<file path="config.mk">
export PLATFORM = ihp-sg13g2
export DESIGN_NAME = enc_uart_reporter
export DESIGN_NICKNAME = d
export VERILOG_FILES = /design/src/rtl/enc_rpt_pkg.sv /design/src/rtl/enc_pos_counter.sv /design/src/rtl/enc_uart_reporter.sv
export SDC_FILE = /design/constraint.sdc
export NUM_CORES = 1
export LEC_CHECK = 0
export ABC_AREA = 1
export BUFFER_PORTS_ARGS = -buffer_cell sg13g2_buf_2
export CORE_ASPECT_RATIO = 0.8
export CORE_MARGIN = 22
export CORE_UTILIZATION = 59
export DETAILED_ROUTE_END_ITERATION = 8
export HOLD_SLACK_MARGIN = 0.1
export PLACE_DENSITY = 0.82
export SLEW_MARGIN = 20
export SYNTH_ARGS = -nofsm -noshare
export SYNTH_HDL_FRONTEND = slang
export SYNTH_SLANG_ARGS = --single-unit
</file>
<file path="constraint.sdc">
create_clock -name clk -period 1.9 [get_ports clk]
set_input_delay 0.19 -clock clk [delete_from_list [all_inputs] [get_ports clk]]
set_output_delay 0.19 -clock clk [all_outputs]
set_load 0.02 [all_outputs]
</file>
<file path="src/rtl/enc_rpt_pkg.sv">
// Shared types and constants for the encoder position reporter.
package enc_rpt_pkg;

    localparam int POS_W        = 16;
    localparam int FRAME_LEN    = 3;
    localparam int FRAME_LEN_CK = 4;
    localparam logic [7:0] DEFAULT_HEADER = 8'hA5;

    typedef enum logic [2:0] {
        ST_IDLE,
        ST_HDR,
        ST_HI,
        ST_LO,
        ST_CK,
        ST_GAP
    } state_t;

endpackage

</file>
<file path="src/rtl/enc_pos_counter.sv">
// Signed rotary-encoder position accumulator; zero_req wins over step pulses, wraps in two's complement.
module enc_pos_counter
    import enc_rpt_pkg::*;
(
    input  logic                    clk,
    input  logic                    rst,
    input  logic                    cw_pulse,
    input  logic                    ccw_pulse,
    input  logic                    zero_req,
    output logic signed [POS_W-1:0] position
);

    always_ff @(posedge clk or posedge rst) begin
        if (rst) begin
            position <= '0;
        end else if (zero_req) begin
            position <= '0;
        end else if (cw_pulse && !ccw_pulse) begin
            position <= position + POS_W'(1);
        end else if (ccw_pulse && !cw_pulse) begin
            position <= position - POS_W'(1);
        end
    end

endmodule

</file>
<file path="src/rtl/enc_uart_reporter.sv">
// Sends position frames over a byte-wide valid/ready TX link whenever the encoder position changes.
// Define ENC_RPT_CHECKSUM_EN to append an XOR checksum byte (4-byte frames instead of 3).
module enc_uart_reporter
    import enc_rpt_pkg::*;
#(
    parameter logic [7:0]  HEADER      = DEFAULT_HEADER,
    parameter int unsigned MIN_GAP_CYC = 120000
) (
    input  logic                    clk,
    input  logic                    rst,
    input  logic                    cw_pulse,
    input  logic                    ccw_pulse,
    input  logic                    zero_req,
    output logic [7:0]              tx_data,
    output logic                    tx_valid,
    input  logic                    tx_ready,
    output logic signed [POS_W-1:0] position,
    output logic                    busy
);

    localparam int GAP_W = (MIN_GAP_CYC < 2) ? 1 : $clog2(MIN_GAP_CYC + 1);
    localparam logic [GAP_W-1:0] GAP_LAST = GAP_W'(MIN_GAP_CYC - 1);

    state_t                   state, state_n;
    logic signed [POS_W-1:0]  snap, snap_n;
    logic signed [POS_W-1:0]  last_sent, last_sent_n;
    logic [7:0]               tx_data_n;
    logic                     tx_valid_n;
    logic [GAP_W-1:0]         gap_cnt, gap_cnt_n;
    logic                     xfer;

`ifdef ENC_RPT_CHECKSUM_EN
    function automatic logic [7:0] frame_ck(input logic [7:0] hdr, input logic [7:0] hi,
                                            input logic [7:0] lo);
        return hdr ^ hi ^ lo;
    endfunction
`endif

    enc_pos_counter u_pos (
        .clk       (clk),
        .rst       (rst),
        .cw_pulse  (cw_pulse),
        .ccw_pulse (ccw_pulse),
        .zero_req  (zero_req),
        .position  (position)
    );

    assign xfer = tx_valid & tx_ready;
    assign busy = (state != ST_IDLE);

    always_ff @(posedge clk or posedge rst) begin
        if (rst) begin
            state     <= ST_IDLE;
            snap      <= '0;
            last_sent <= '0;
            tx_data   <= 8'h00;
            tx_valid  <= 1'b0;
            gap_cnt   <= '0;
        end else begin
            state     <= state_n;
            snap      <= snap_n;
            last_sent <= last_sent_n;
            tx_data   <= tx_data_n;
            tx_valid  <= tx_valid_n;
            gap_cnt   <= gap_cnt_n;
        end
    end

    // Each byte state loads the following byte on the accepting edge, so bytes go back-to-back.
    always_comb begin
        state_n     = state;
        snap_n      = snap;
        last_sent_n = last_sent;
        tx_data_n   = tx_data;
        tx_valid_n  = tx_valid;
        gap_cnt_n   = gap_cnt;
        case (state)
            ST_IDLE: begin
                tx_valid_n = 1'b0;
                if (position != last_sent) begin
                    snap_n      = position;
                    last_sent_n = position;
                    tx_data_n   = HEADER;
                    tx_valid_n  = 1'b1;
                    state_n     = ST_HDR;
                end
            end
            ST_HDR: begin
                if (xfer) begin
                    tx_data_n = snap[15:8];
                    state_n   = ST_HI;
                end
            end
            ST_HI: begin
                if (xfer) begin
                    tx_data_n = snap[7:0];
                    state_n   = ST_LO;
                end
            end
            ST_LO: begin
                if (xfer) begin
`ifdef ENC_RPT_CHECKSUM_EN
                    tx_data_n = frame_ck(HEADER, snap[15:8], snap[7:0]);
                    state_n   = ST_CK;
`else
                    tx_valid_n = 1'b0;
                    gap_cnt_n  = '0;
                    state_n    = ST_GAP;
`endif
                end
            end
`ifdef ENC_RPT_CHECKSUM_EN
            ST_CK: begin
                if (xfer) begin
                    tx_valid_n = 1'b0;
                    gap_cnt_n  = '0;
                    state_n    = ST_GAP;
                end
            end
`endif
            ST_GAP: begin
                if (gap_cnt == GAP_LAST) begin
                    state_n = ST_IDLE;
                end else begin
                    gap_cnt_n = gap_cnt + GAP_W'(1);
                end
            end
            default: begin
                tx_valid_n = 1'b0;
                state_n    = ST_IDLE;
            end
        endcase
    end

endmodule

</file>
==> results.py, run 1 <==
metrics = {
    "sta": {
        "post-route-min-period_ns": 1.82,
        "finClkSkew_ns": 0.00205,
        "fin_crit_sh_pct": 95.9,
        "slew_viol_final": 0,
        "fin_ws_ns": 0.0785,
        "setup_viol": 0,
        "slew_headroom_pct": 84.7,
        "worst_slew_pin_slew_ns": 0.384,
        "hold_viol_final": 0,
        "fanout_violations": 1,
        "rsz0062_at_grt": "true",
        "clock.fmax_mhz": 549,
    },
    "drt": {
        "ant_nets": 0,
        "wl_metal2_um": 6150,
        "vias": 3177,
        "routedWlPerCell_um": 22.4,
        "metal4_length_um": 512,
        "drtIter0Drc": 173,
        "vias_per_cell": 5.99,
        "dr.pass1.iters": 4,
        "finalWirelength_um": 11800,
        "drc": 0,
        "dr_wl_metal3_um": 5150,
    },
    "flow_run": {
        "max_cap_viol_count": 0,
    },
    "synthesis": {
        "ys_types": 27,
        "syn_area_um2": 6170,
        "yosys_warnings": 1,
        "postSynthAreaPerCell_um2": 14.5,
        "syn_inst": 425,
        "synth_fp_nets": 431,
        "yosysSeqAreaShare_pct": 48.4,
        "ys_ff_latch": 61,
    },
    "clock_network": {
        "clock_path_buffers": 2,
        "cts_root_buffer": "buf_4",
        "path_clk_slew_ns": 0.03,
        "tritoncts": "built",
        "cts-htree-levels": 4,
        "clk_latency_ns": 0.33,
        "numCtsBuffers": 17,
        "cts_sinks": 61,
    },
    "die": {
        "dieArea_um2": 21500,
        "initial_core_util_pct": 59.5,
        "core_area_um2": 10400,
        "die_w_um": 158,
        "taps": 0,
        "io_pins": 32,
        "rows": 24,
        "die_y_um": 135,
    },
    "finish": {
        "utilization_pct": 70.3,
        "drive_above_1_share_pct": 17.5,
        "fin_area_um2": 7280,
        "antenna-diode-count": 0,
        "fin_nets": 535,
        "syn_to_final_growth_pct": 18.0,
        "final_cells": 530,
    },
    "global_routing": {
        "grt-ovfl-total": 0,
        "grt.busiest_layer": "Metal2",
        "use_metal4_pct": 0,
        "grtUsagemetal3_pct": 11.9,
        "grt_pass1_wl_um": 18000,
        "use_metal2_pct": 18.8,
        "grt_use_total_pct": 7.48,
        "grt_max_degree": 17,
        "grt_pass1_vias": 2972,
        "grt_antenna_before_repair": 0,
    },
    "worst_setup_path": {
        "cp_max_fo": 5,
        "crit_top_cell": "nand2_2",
        "cp.arrival_ns": 2.03,
        "crit_path_start_kind": "flip-flop",
        "path_cells": "nand2_2 > nor2_2 > nand3_1 > nand2_2 > inv_1 > nor2b_2 > nand2_2 > nor2_2 > nand2_1 > inv_2 > nand2_2 > nor2_2 > nand2_2 > nor2_2 > nand2_2 > nor2_2 > and3_1 > nor2_1 > nor3_2",
        "crit_type": "reg -> reg",
        "slowest_stage": "dfrbpq_2",
        "crit_path_end_kind": "flip-flop",
        "cp.required_ns": 2.10,
        "cpPeakStageDelay_ns": 0.21,
    },
    "placed_design": {
        "place_ws_ns": 0.0493,
        "placed_area_um2": 6580,
        "post-place-cells": 476,
        "hpwl_um": 8770,
        "gp_congestion": 0.479,
        "io_buffer_count": 31,
    },
    "status": {
        "violations": "fanout limit",
        "status": "finished, violations left",
    },
    "pwr": {
        "power_density_nw_per_um2": 703,
        "p_leak_uw": 0.236,
        "ir_worst_vdd_uv": 6750,
    },
    "worst_hold_path": {
        "hold_path_class": "in -> reg",
    },
}
-- area by class of cell --
class / instances / area, um^2
clock buffers: 17 / 392
clock inverters: 3 / 16.3
fillers: 501 / 3080
inverters: 55 / 305
multi-input cells: 298 / 2810
flip-flops and latches: 61 / 3000
repair buffers: 96 / 767
-- report_power, final --
| group | internal [uW] | switching, uW | total (uW) |
|---|---|---|---|
| combinational | 657 | 966 | 1620 |
| sequential | 2270 | 237 | 2510 |
| clock | 637 | 345 | 982 |
| total | 3570 | 1550 | 5120 |
-- cell usage in the layout (no fill, tap or decap) --
| cell type | count |
|---|---|
| buf_1 | 61 |
| dfrbpq_1 | 56 |
| inv_1 | 55 |
| nand2_1 | 49 |
| o21ai_1 | 48 |
| nor2_1 | 47 |
| buf_2 | 34 |
| nand2_2 | 23 |
| nand3_1 | 21 |
| a21oi_1 | 19 |
| nor3_1 | 17 |
| buf_8 | 16 |
| xnor2_1 | 10 |
| xor2_1 | 9 |
| nand3b_1 | 8 |
| a21o_1 | 8 |
| nor2_2 | 7 |
| nand4_1 | 6 |
| dfrbpq_2 | 5 |
| nor4_1 | 4 |
| nor2b_1 | 4 |
| nand2b_1 | 4 |
| a22oi_1 | 4 |
| inv_2 | 3 |
| and2_1 | 3 |
| nor2b_2 | 2 |
| and3_1 | 2 |
| nor3_2 | 2 |
| a221oi_1 | 1 |
| buf_4 | 1 |
| dlygate4sd3_1 | 1 |
-- critical path: cells and delay by family, from the launching register on --
kind	cells	cell delay, ns
DFF	1	0.21
and+or+nand+nor	17	1.40
buffers and inverters	2	0.10
-- cells by family after synthesis --
logic type             share of synthesized area, %
AO/OA/AOI/OAI                                  12.4
AND/OR/NAND/NOR                                28.2
flip-flops                                     48.4
buffers and inverters                          6.47
XOR/XNOR                                       4.47
-- layer usage --
layer,vias to the layer above,part of all wire (%)
Metal5,-,0.24
Metal4,2,4.3
Metal3,105,44
Metal2,1419,52
Metal1,1651,-
-- cells in the mapped netlist --
master / instances / area share [%]
dfrbpq_1: 61 / 48
inv_1: 53 / 4.7
nand2_1: 51 / 6.0
nor2_1: 49 / 5.8
o21ai_1: 48 / 7.1
nand2_2: 21 / 3.7
nand3_1: 21 / 3.1
a21oi_1: 19 / 2.8
nor3_1: 18 / 2.6
buf_1: 10 / 1.2
xnor2_1: 10 / 2.4
xor2_1: 9 / 2.1
a21o_1: 8 / 1.6
nand3b_1: 8 / 1.6
nand4_1: 6 / 1.1
nor2_2: 5 / 0.88
a22oi_1: 4 / 0.70
nand2b_1: 4 / 0.59
nor2b_1: 4 / 0.59
nor4_1: 4 / 0.71
and2_1: 3 / 0.44
and3_1: 2 / 0.41
inv_2: 2 / 0.24
nor2b_2: 2 / 0.41
a221oi_1: 1 / 0.24
buf_8: 1 / 0.38
nor3_2: 1 / 0.26
-- final timing paths --
kind | from | slack [ns] | cells past startpoint | endpoint
worst max register to register | state[1]$_DFFE_PP0P_ | 0.08 | 19 | gap_cnt[15]$_DFFE_PP0P_
max in group asynchronous | rst | 1.16 | 4 | tx_data[5]$_DFFE_PP0P_
worst min register to register | tx_data[4]$_DFFE_PP0P_ | 0.29 | 2 | tx_data[4]$_DFFE_PP0P_
worst max-delay path | state[1]$_DFFE_PP0P_ | 0.08 | 19 | gap_cnt[15]$_DFFE_PP0P_
min in group asynchronous | rst | 0.22 | 2 | last_sent[15]$_DFFE_PP0P_
worst min-delay path | tx_ready | 0.12 | 3 | state[2]$_DFFE_PP0P_
-- repair_timing --
item	in CTS	in global routing
hold buffers	0	1
endpoints found under the setup margin	0	7
resized for setup	0	12
hold endpoints to repair	0	1
setup buffers	0	33
-- per-stage QoR --
stage / total power, uW / hold slack, ns / TNS [ns]
after floorplan: 3530 / 0.280 / 0
after global placement: 3960 / 0.280 / 0
after detailed placement: 4020 / 0.282 / 0
after CTS: 5020 / 0.104 / 0
after global routing: 5390 / 0.109 / -0.171
final: 5120 / 0.119 / 0
-- registers in the layout (all words and copies together), names as in the netlist --
register / flops
gap_cnt: 17
last_sent: 16
state: 3
tx_data: 8
tx_valid: 1
u_pos.position: 16
Power figures use the tool's default switching activity.
==> inputs of run 2 (changes only) <==
- CORE_UTILIZATION: 59 -> 64
- PLACE_DENSITY: 0.82 -> 0.88
- clock period: 1.9 -> 2.4 ns (I/O delays scaled with it)
==> run 2 against run 1 <==
Net effect: the flow still finishes with violations (fanout limit); flip-flop and latch count did not move; critical path depth increased by 2; critical endpoint is now u_pos.position[15]$_DFFE_PP0P_; via count fell by 4.9%; clock skew increased by 0.0020 ns; power decreased by 22%; sequential share of layout area rose by 1.8 points; routed wire length fell by 3.6%; non-clock buffer count decreased by 39; combinational power decreased by 27%.
==> results.py, run 2 (same netlist as run 1, synthesis figures left out) <==
metrics = {
    "worst_setup_path": {
        "cp.required_ns": 2.61,
        "crit_path_start_kind": "flip-flop",
        "startpoint": "u_pos.position[0]$_DFFE_PP0P_",
        "crit_type": "reg -> reg",
        "r2r_slack_ns": 0.39,
        "cp_max_fo": 6,
        "r2r_start": "u_pos.position[0]$_DFFE_PP0P_",
        "crit_path_end_kind": "flip-flop",
        "cp.arrival_ns": 2.22,
    },
    "finish": {
        "final_common_cell": "dfrbpq_1",
        "final_cell_mix": "dfrbpq_1, inv_1, nand2_1, nor2_1, o21ai_1",
        "fillers": 449,
        "regMostFlops": "gap_cnt",
        "drive_above_1_share_pct": 16.3,
        "syn_to_final_growth_pct": 12.7,
        "largest_reg_flops": 17,
        "reg.largest.list": "gap_cnt x17, last_sent x16, u_pos.position x16",
        "antenna-diode-count": 0,
        "fin_nets": 496,
    },
    "sta": {
        "fin_ws_ns": 0.395,
        "tns_ns": 0,
        "worst_slew_pin_slew_ns": 0.290,
        "fin_crit_sh_pct": 83.6,
        "slew_headroom_pct": 88.4,
        "finClkSkew_ns": 0.00400,
        "hold_viol_final": 0,
        "rsz0062_at_grt": "false",
        "post-route-min-period_ns": 2.01,
        "clock.fmax_mhz": 499,
        "fanout_violations": 1,
        "slew_viol_final": 0,
        "setup_viol": 0,
    },
    "clock_network": {
        "cts-htree-levels": 4,
        "cts_setup_buffers": 0,
        "path_clk_slew_ns": 0.03,
        "clk_latency_ns": 0.33,
        "tritoncts": "built",
        "clock_path_buffers": 2,
        "post_cts_resized": 0,
        "cts_root_buffer": "buf_4",
        "numCtsBuffers": 17,
        "cts_sinks": 61,
        "holdBufCountCts": 0,
    },
    "placed_design": {
        "io_buffer_count": 31,
        "place_ws_ns": 0.313,
        "hpwl_um": 8810,
        "gp_congestion": 0.494,
    },
    "drt": {
        "routedWlPerCell_um": 23.3,
        "drtIter0Drc": 195,
        "finalWirelength_um": 11400,
        "vias": 3022,
        "ant_nets": 0,
        "metal4_length_um": 367,
        "dr_wl_metal3_um": 5270,
        "dr.pass1.iters": 4,
        "wl_metal2_um": 5780,
        "drc": 0,
        "vias_per_cell": 6.15,
    },
    "die": {
        "io_pins": 32,
        "dieArea_um2": 20300,
        "die_w_um": 154,
        "core_area_um2": 9510,
        "rows": 23,
        "die_y_um": 132,
        "initial_core_util_pct": 64.9,
        "taps": 0,
    },
    "flow_run": {
        "max_cap_viol_count": 0,
    },
    "global_routing": {
        "grt_max_degree": 17,
        "grt-ovfl-total": 0,
        "grt_pass1_vias": 3053,
        "grt_use_total_pct": 8.11,
        "grt_antenna_before_repair": 0,
        "grt_pass1_wl_um": 18700,
    },
    "pwr": {
        "p_leak_uw": 0.199,
        "power_density_nw_per_um2": 571,
        "power_uw": 3970,
        "ir_worst_vdd_uv": 6410,
    },
    "worst_hold_path": {
        "hold_path_class": "in -> reg",
        "min_from": "zero_req",
    },
    "status": {
        "status": "finished, violations left",
        "violations": "fanout limit",
    },
}
## run 2: area by class of cell
type                       instances  area [um^2]  share of cell area, %
sequential                        61         2990                   43.0
inverter                          55          303                   4.36
multi-input combinational        298         2780                   40.0
clock buffer                      17          392                   5.64
clock inverter                     3         16.3                  0.235
timing repair buffer              57          472                   6.78
## run 2: path summary, 6_finish.rpt
check                                            endpoint  cells past startpoint
min reg2reg                        tx_data[6]$_DFFE_PP0P_                      2
max                        u_pos.position[15]$_DFFE_PP0P_                     21
min                        u_pos.position[15]$_DFFE_PP0P_                      4
max in group asynchronous       last_sent[11]$_DFFE_PP0P_                      4
min in group asynchronous          tx_data[5]$_DFFE_PP0P_                      2
max reg2reg                u_pos.position[15]$_DFFE_PP0P_                     21
## run 2: per-stage QoR
| stage | cell area, um^2 | hold WS, ns | instances | utilization (%) |
|---|---|---|---|---|
| global placement | 6550 | 0.279 | 471 | 68.8 |
| finish | 6950 | 0.153 | 491 | 73.1 |
| CTS | 6950 | 0.142 | 491 | 73.1 |
| floorplan | 6170 | 0.280 | 425 | - |
| global route | 6950 | 0.133 | 491 | 73.1 |
| detailed placement | 6550 | 0.282 | 471 | 68.8 |
## run 2: metal layers
metal / GRT usage, % / part of all wire, % / up-vias
Metal1: - / - / 1576
Metal2: 20.7 / 51 / 1367
Metal3: 12.7 / 46 / 79
Metal4: 0 / 3.2 / 0
Metal5: 0 / 0 / -
## run 2: report_power, final
part,internal (uW),switching [uW]
Clock,505,284
Combinational,462,733
Sequential,1800,190
Total,2760,1210
## run 2: worst max-delay path: stages (launching register included)
cell and delay, ns:
dfrbpq_1 0.22, inv_1 0.14, o21ai_1 0.22, nand2_2 0.09, nand2_2 0.05, nand2_2 0.06
nand3_1 0.07, nand3_1 0.10, nand2_2 0.06, nand2_2 0.05, nand2_2 0.05, nand2_2 0.05
nand2_2 0.04, nand3_1 0.15, nand2_2 0.08, nand2_2 0.07, nand2_2 0.05, nand3_1 0.10
nand2_2 0.06, nand2_2 0.05, nand2_1 0.04, nor2b_2 0.10
==> inputs of run 3 (changes only) <==
- CORE_UTILIZATION: 64 -> 54
- PLACE_DENSITY: 0.88 -> 0.79
- clock period: 2.4 -> 1.8 ns (I/O delays scaled with it)
==> run 3 against run 2 <==
Net effect: clock power rose by 33%; the run ends with fanout limit, setup timing unresolved; core utilization decreased by 7.4 points; routed wire length increased by 5.7%; flip-flop and latch count is the same; via count rose by 7.4%; power grew 37%; highest routed layer unchanged; critical endpoint is now u_pos.position[3]$_DFFE_PP0P_; global-route usage down 1.1 points; final cell count up 10%; sequential power rose by 33%; combinational power grew 45%; setup slack worse by 0.41 ns; clock skew decreased by 0.0012 ns.
==> results.py, run 3 (same netlist as run 1, synthesis figures left out) <==
metrics = {
    "worst_setup_path": {
        "cpPeakStageDelay_ns": 0.20,
        "crit_path_start_kind": "flip-flop",
        "crit_family": "buffers and inverters",
        "crit_path_end_kind": "flip-flop",
        "crit_type": "reg -> reg",
        "cp.buffers_inverters": 15,
        "cp.required_ns": 2.01,
        "cp.arrival_ns": 2.03,
        "path_cells": "nor3_2 > o21ai_1 > nand2_2 > nand2_2 > buf_1 > buf_1 > buf_1 > buf_1 > buf_1 > buf_1 > buf_1 > buf_1 > buf_1 > buf_1 > buf_1 > buf_1 > buf_1 > buf_1 > buf_1 > o21ai_1 > o21ai_1",
        "slowest_stage": "dfrbpq_2",
        "cp_max_fo": 3,
        "crit_top_cell": "buf_1",
    },
    "drt": {
        "wl_metal2_um": 6070,
        "ant_nets": 0,
        "drtIter0Drc": 177,
        "drc": 0,
        "vias": 3246,
        "finalWirelength_um": 12100,
        "dr_wl_metal3_um": 5310,
        "metal4_length_um": 691,
        "dr.pass1.iters": 4,
        "routedWlPerCell_um": 22.4,
        "vias_per_cell": 6.01,
        "dr.max_layer_used": "Metal4",
    },
    "sta": {
        "slew_headroom_pct": 88.2,
        "setup_viol": 1,
        "hold_slack_ns": 0.215,
        "fin_crit_sh_pct": 101,
        "rsz0062_at_grt": "true",
        "post-route-min-period_ns": 1.82,
        "fin_ws_ns": -0.0182,
        "hold_viol_final": 0,
        "fanout_violations": 1,
        "slew_viol_final": 0,
        "worst_slew_pin_slew_ns": 0.295,
        "finClkSkew_ns": 0.00279,
        "clock.fmax_mhz": 550,
    },
    "clock_network": {
        "cts_root_buffer": "buf_4",
        "cts-htree-levels": 4,
        "clk_latency_ns": 0.33,
        "tritoncts": "built",
        "clock_path_buffers": 2,
        "path_clk_slew_ns": 0.03,
        "cts_sinks": 61,
        "numCtsBuffers": 17,
    },
    "die": {
        "rows": 25,
        "die_y_um": 140,
        "taps": 0,
        "core_area_um2": 11200,
        "io_pins": 32,
        "initial_core_util_pct": 54.9,
        "die_w_um": 164,
        "dieArea_um2": 22800,
    },
    "flow_run": {
        "max_cap_viol_count": 0,
    },
    "pwr": {
        "ir_worst_vdd_uv": 31000,
        "power_density_nw_per_um2": 734,
        "p_leak_uw": 0.285,
    },
    "global_routing": {
        "grt_pass1_vias": 3031,
        "grt_antenna_before_repair": 0,
        "grt_max_degree": 17,
        "grt_pass1_wl_um": 18300,
        "grt_use_total_pct": 7.03,
        "grt-ovfl-total": 0,
    },
    "status": {
        "violations": "fanout limit, setup timing",
        "status": "finished, violations left",
    },
    "finish": {
        "regMostFlops": "gap_cnt",
        "final_common_cell": "buf_1",
        "fillers": 561,
        "fin_nets": 545,
        "syn_to_final_growth_pct": 19.7,
        "drive_above_1_share_pct": 18.3,
        "final_cell_mix": "buf_1, dfrbpq_1, inv_1, o21ai_1",
        "utilization_pct": 65.7,
        "reg.largest.list": "gap_cnt x17, last_sent x16, u_pos.position x16",
        "largest_reg_flops": 17,
        "antenna-diode-count": 0,
    },
    "placed_design": {
        "gp_congestion": 0.469,
        "hpwl_um": 8960,
        "io_buffer_count": 31,
    },
    "worst_hold_path": {
        "hold_path_class": "in -> async",
    },
}
[run 3: timing repair]
action | CTS | global route
hold endpoints to repair | 3 | 0
hold buffers | 2 | 0
setup endpoints to repair | 2 | 12
resized for setup | 5 | 12
setup buffers | 1 | 39
pin swaps | 2 | 13
[run 3: worst register-to-register path, stage by stage (launching register included)]
cell      delay [ns]
dfrbpq_2        0.20
nor3_2          0.11
o21ai_1         0.13
nand2_2         0.07
nand2_2         0.06
buf_1           0.08
buf_1           0.06
buf_1           0.06
buf_1           0.06
buf_1           0.06
buf_1           0.06
buf_1           0.07
buf_1           0.07
buf_1           0.06
buf_1           0.06
buf_1           0.07
buf_1           0.07
buf_1           0.07
buf_1           0.06
buf_1           0.07
o21ai_1         0.09
o21ai_1         0.05
[run 3: cell type report]
class	count	area [um^2]	share of cell area [%]
multi-input cells	298	2820	38.2
flip-flops and latches	61	3000	40.6
clock buffers	17	392	5.30
inverters	55	308	4.17
clock inverters	3	16.3	0.221
repair buffers	106	851	11.5
[run 3: path summary, 6_finish.rpt]
path	startpoint	to	slack, ns	cells after the start
setup reg to reg	u_pos.position[1]$_DFFE_PP0P_	u_pos.position[3]$_DFFE_PP0P_	-0.02	21
max in group asynchronous	rst	u_pos.position[5]$_DFFE_PP0P_	1.11	4
min in group clk	ccw_pulse	u_pos.position[1]$_DFFE_PP0P_	0.26	6
setup / recovery	u_pos.position[1]$_DFFE_PP0P_	u_pos.position[3]$_DFFE_PP0P_	-0.02	21
hold reg to reg	tx_data[1]$_DFFE_PP0P_	tx_data[1]$_DFFE_PP0P_	0.29	2
hold / removal	rst	tx_valid$_DFFE_PP0P_	0.21	2
[run 3: metal layers]
metal / vias up / GRT usage [%]
Metal5: - / 0
Metal4: 0 / 0.140
Metal3: 127 / 11.5
Metal2: 1440 / 17.1
Metal1: 1679 / -
[run 3: metrics by stage]
stage                     setup WS [ns]  area (um^2)  cells  total power [uW]  setup TNS [ns]
after floorplan                   0.104         6170    425              3730               0
after global placement           0.0573         6600    478              4180               0
after detailed placement        -0.0542         6600    478              4250         -0.0813
after CTS                       -0.0109         7060    501              5320         -0.0109
after global routing            -0.0995         7390    540              5720          -0.359
final                           -0.0182         7390    540              5420         -0.0182
[run 3: power breakdown]
group          switching, uW  internal (uW)  total (uW)
logic                   1030            692        1720
registers                249           2400        2650
clock network            378            674        1050
total                   1660           3770        5420
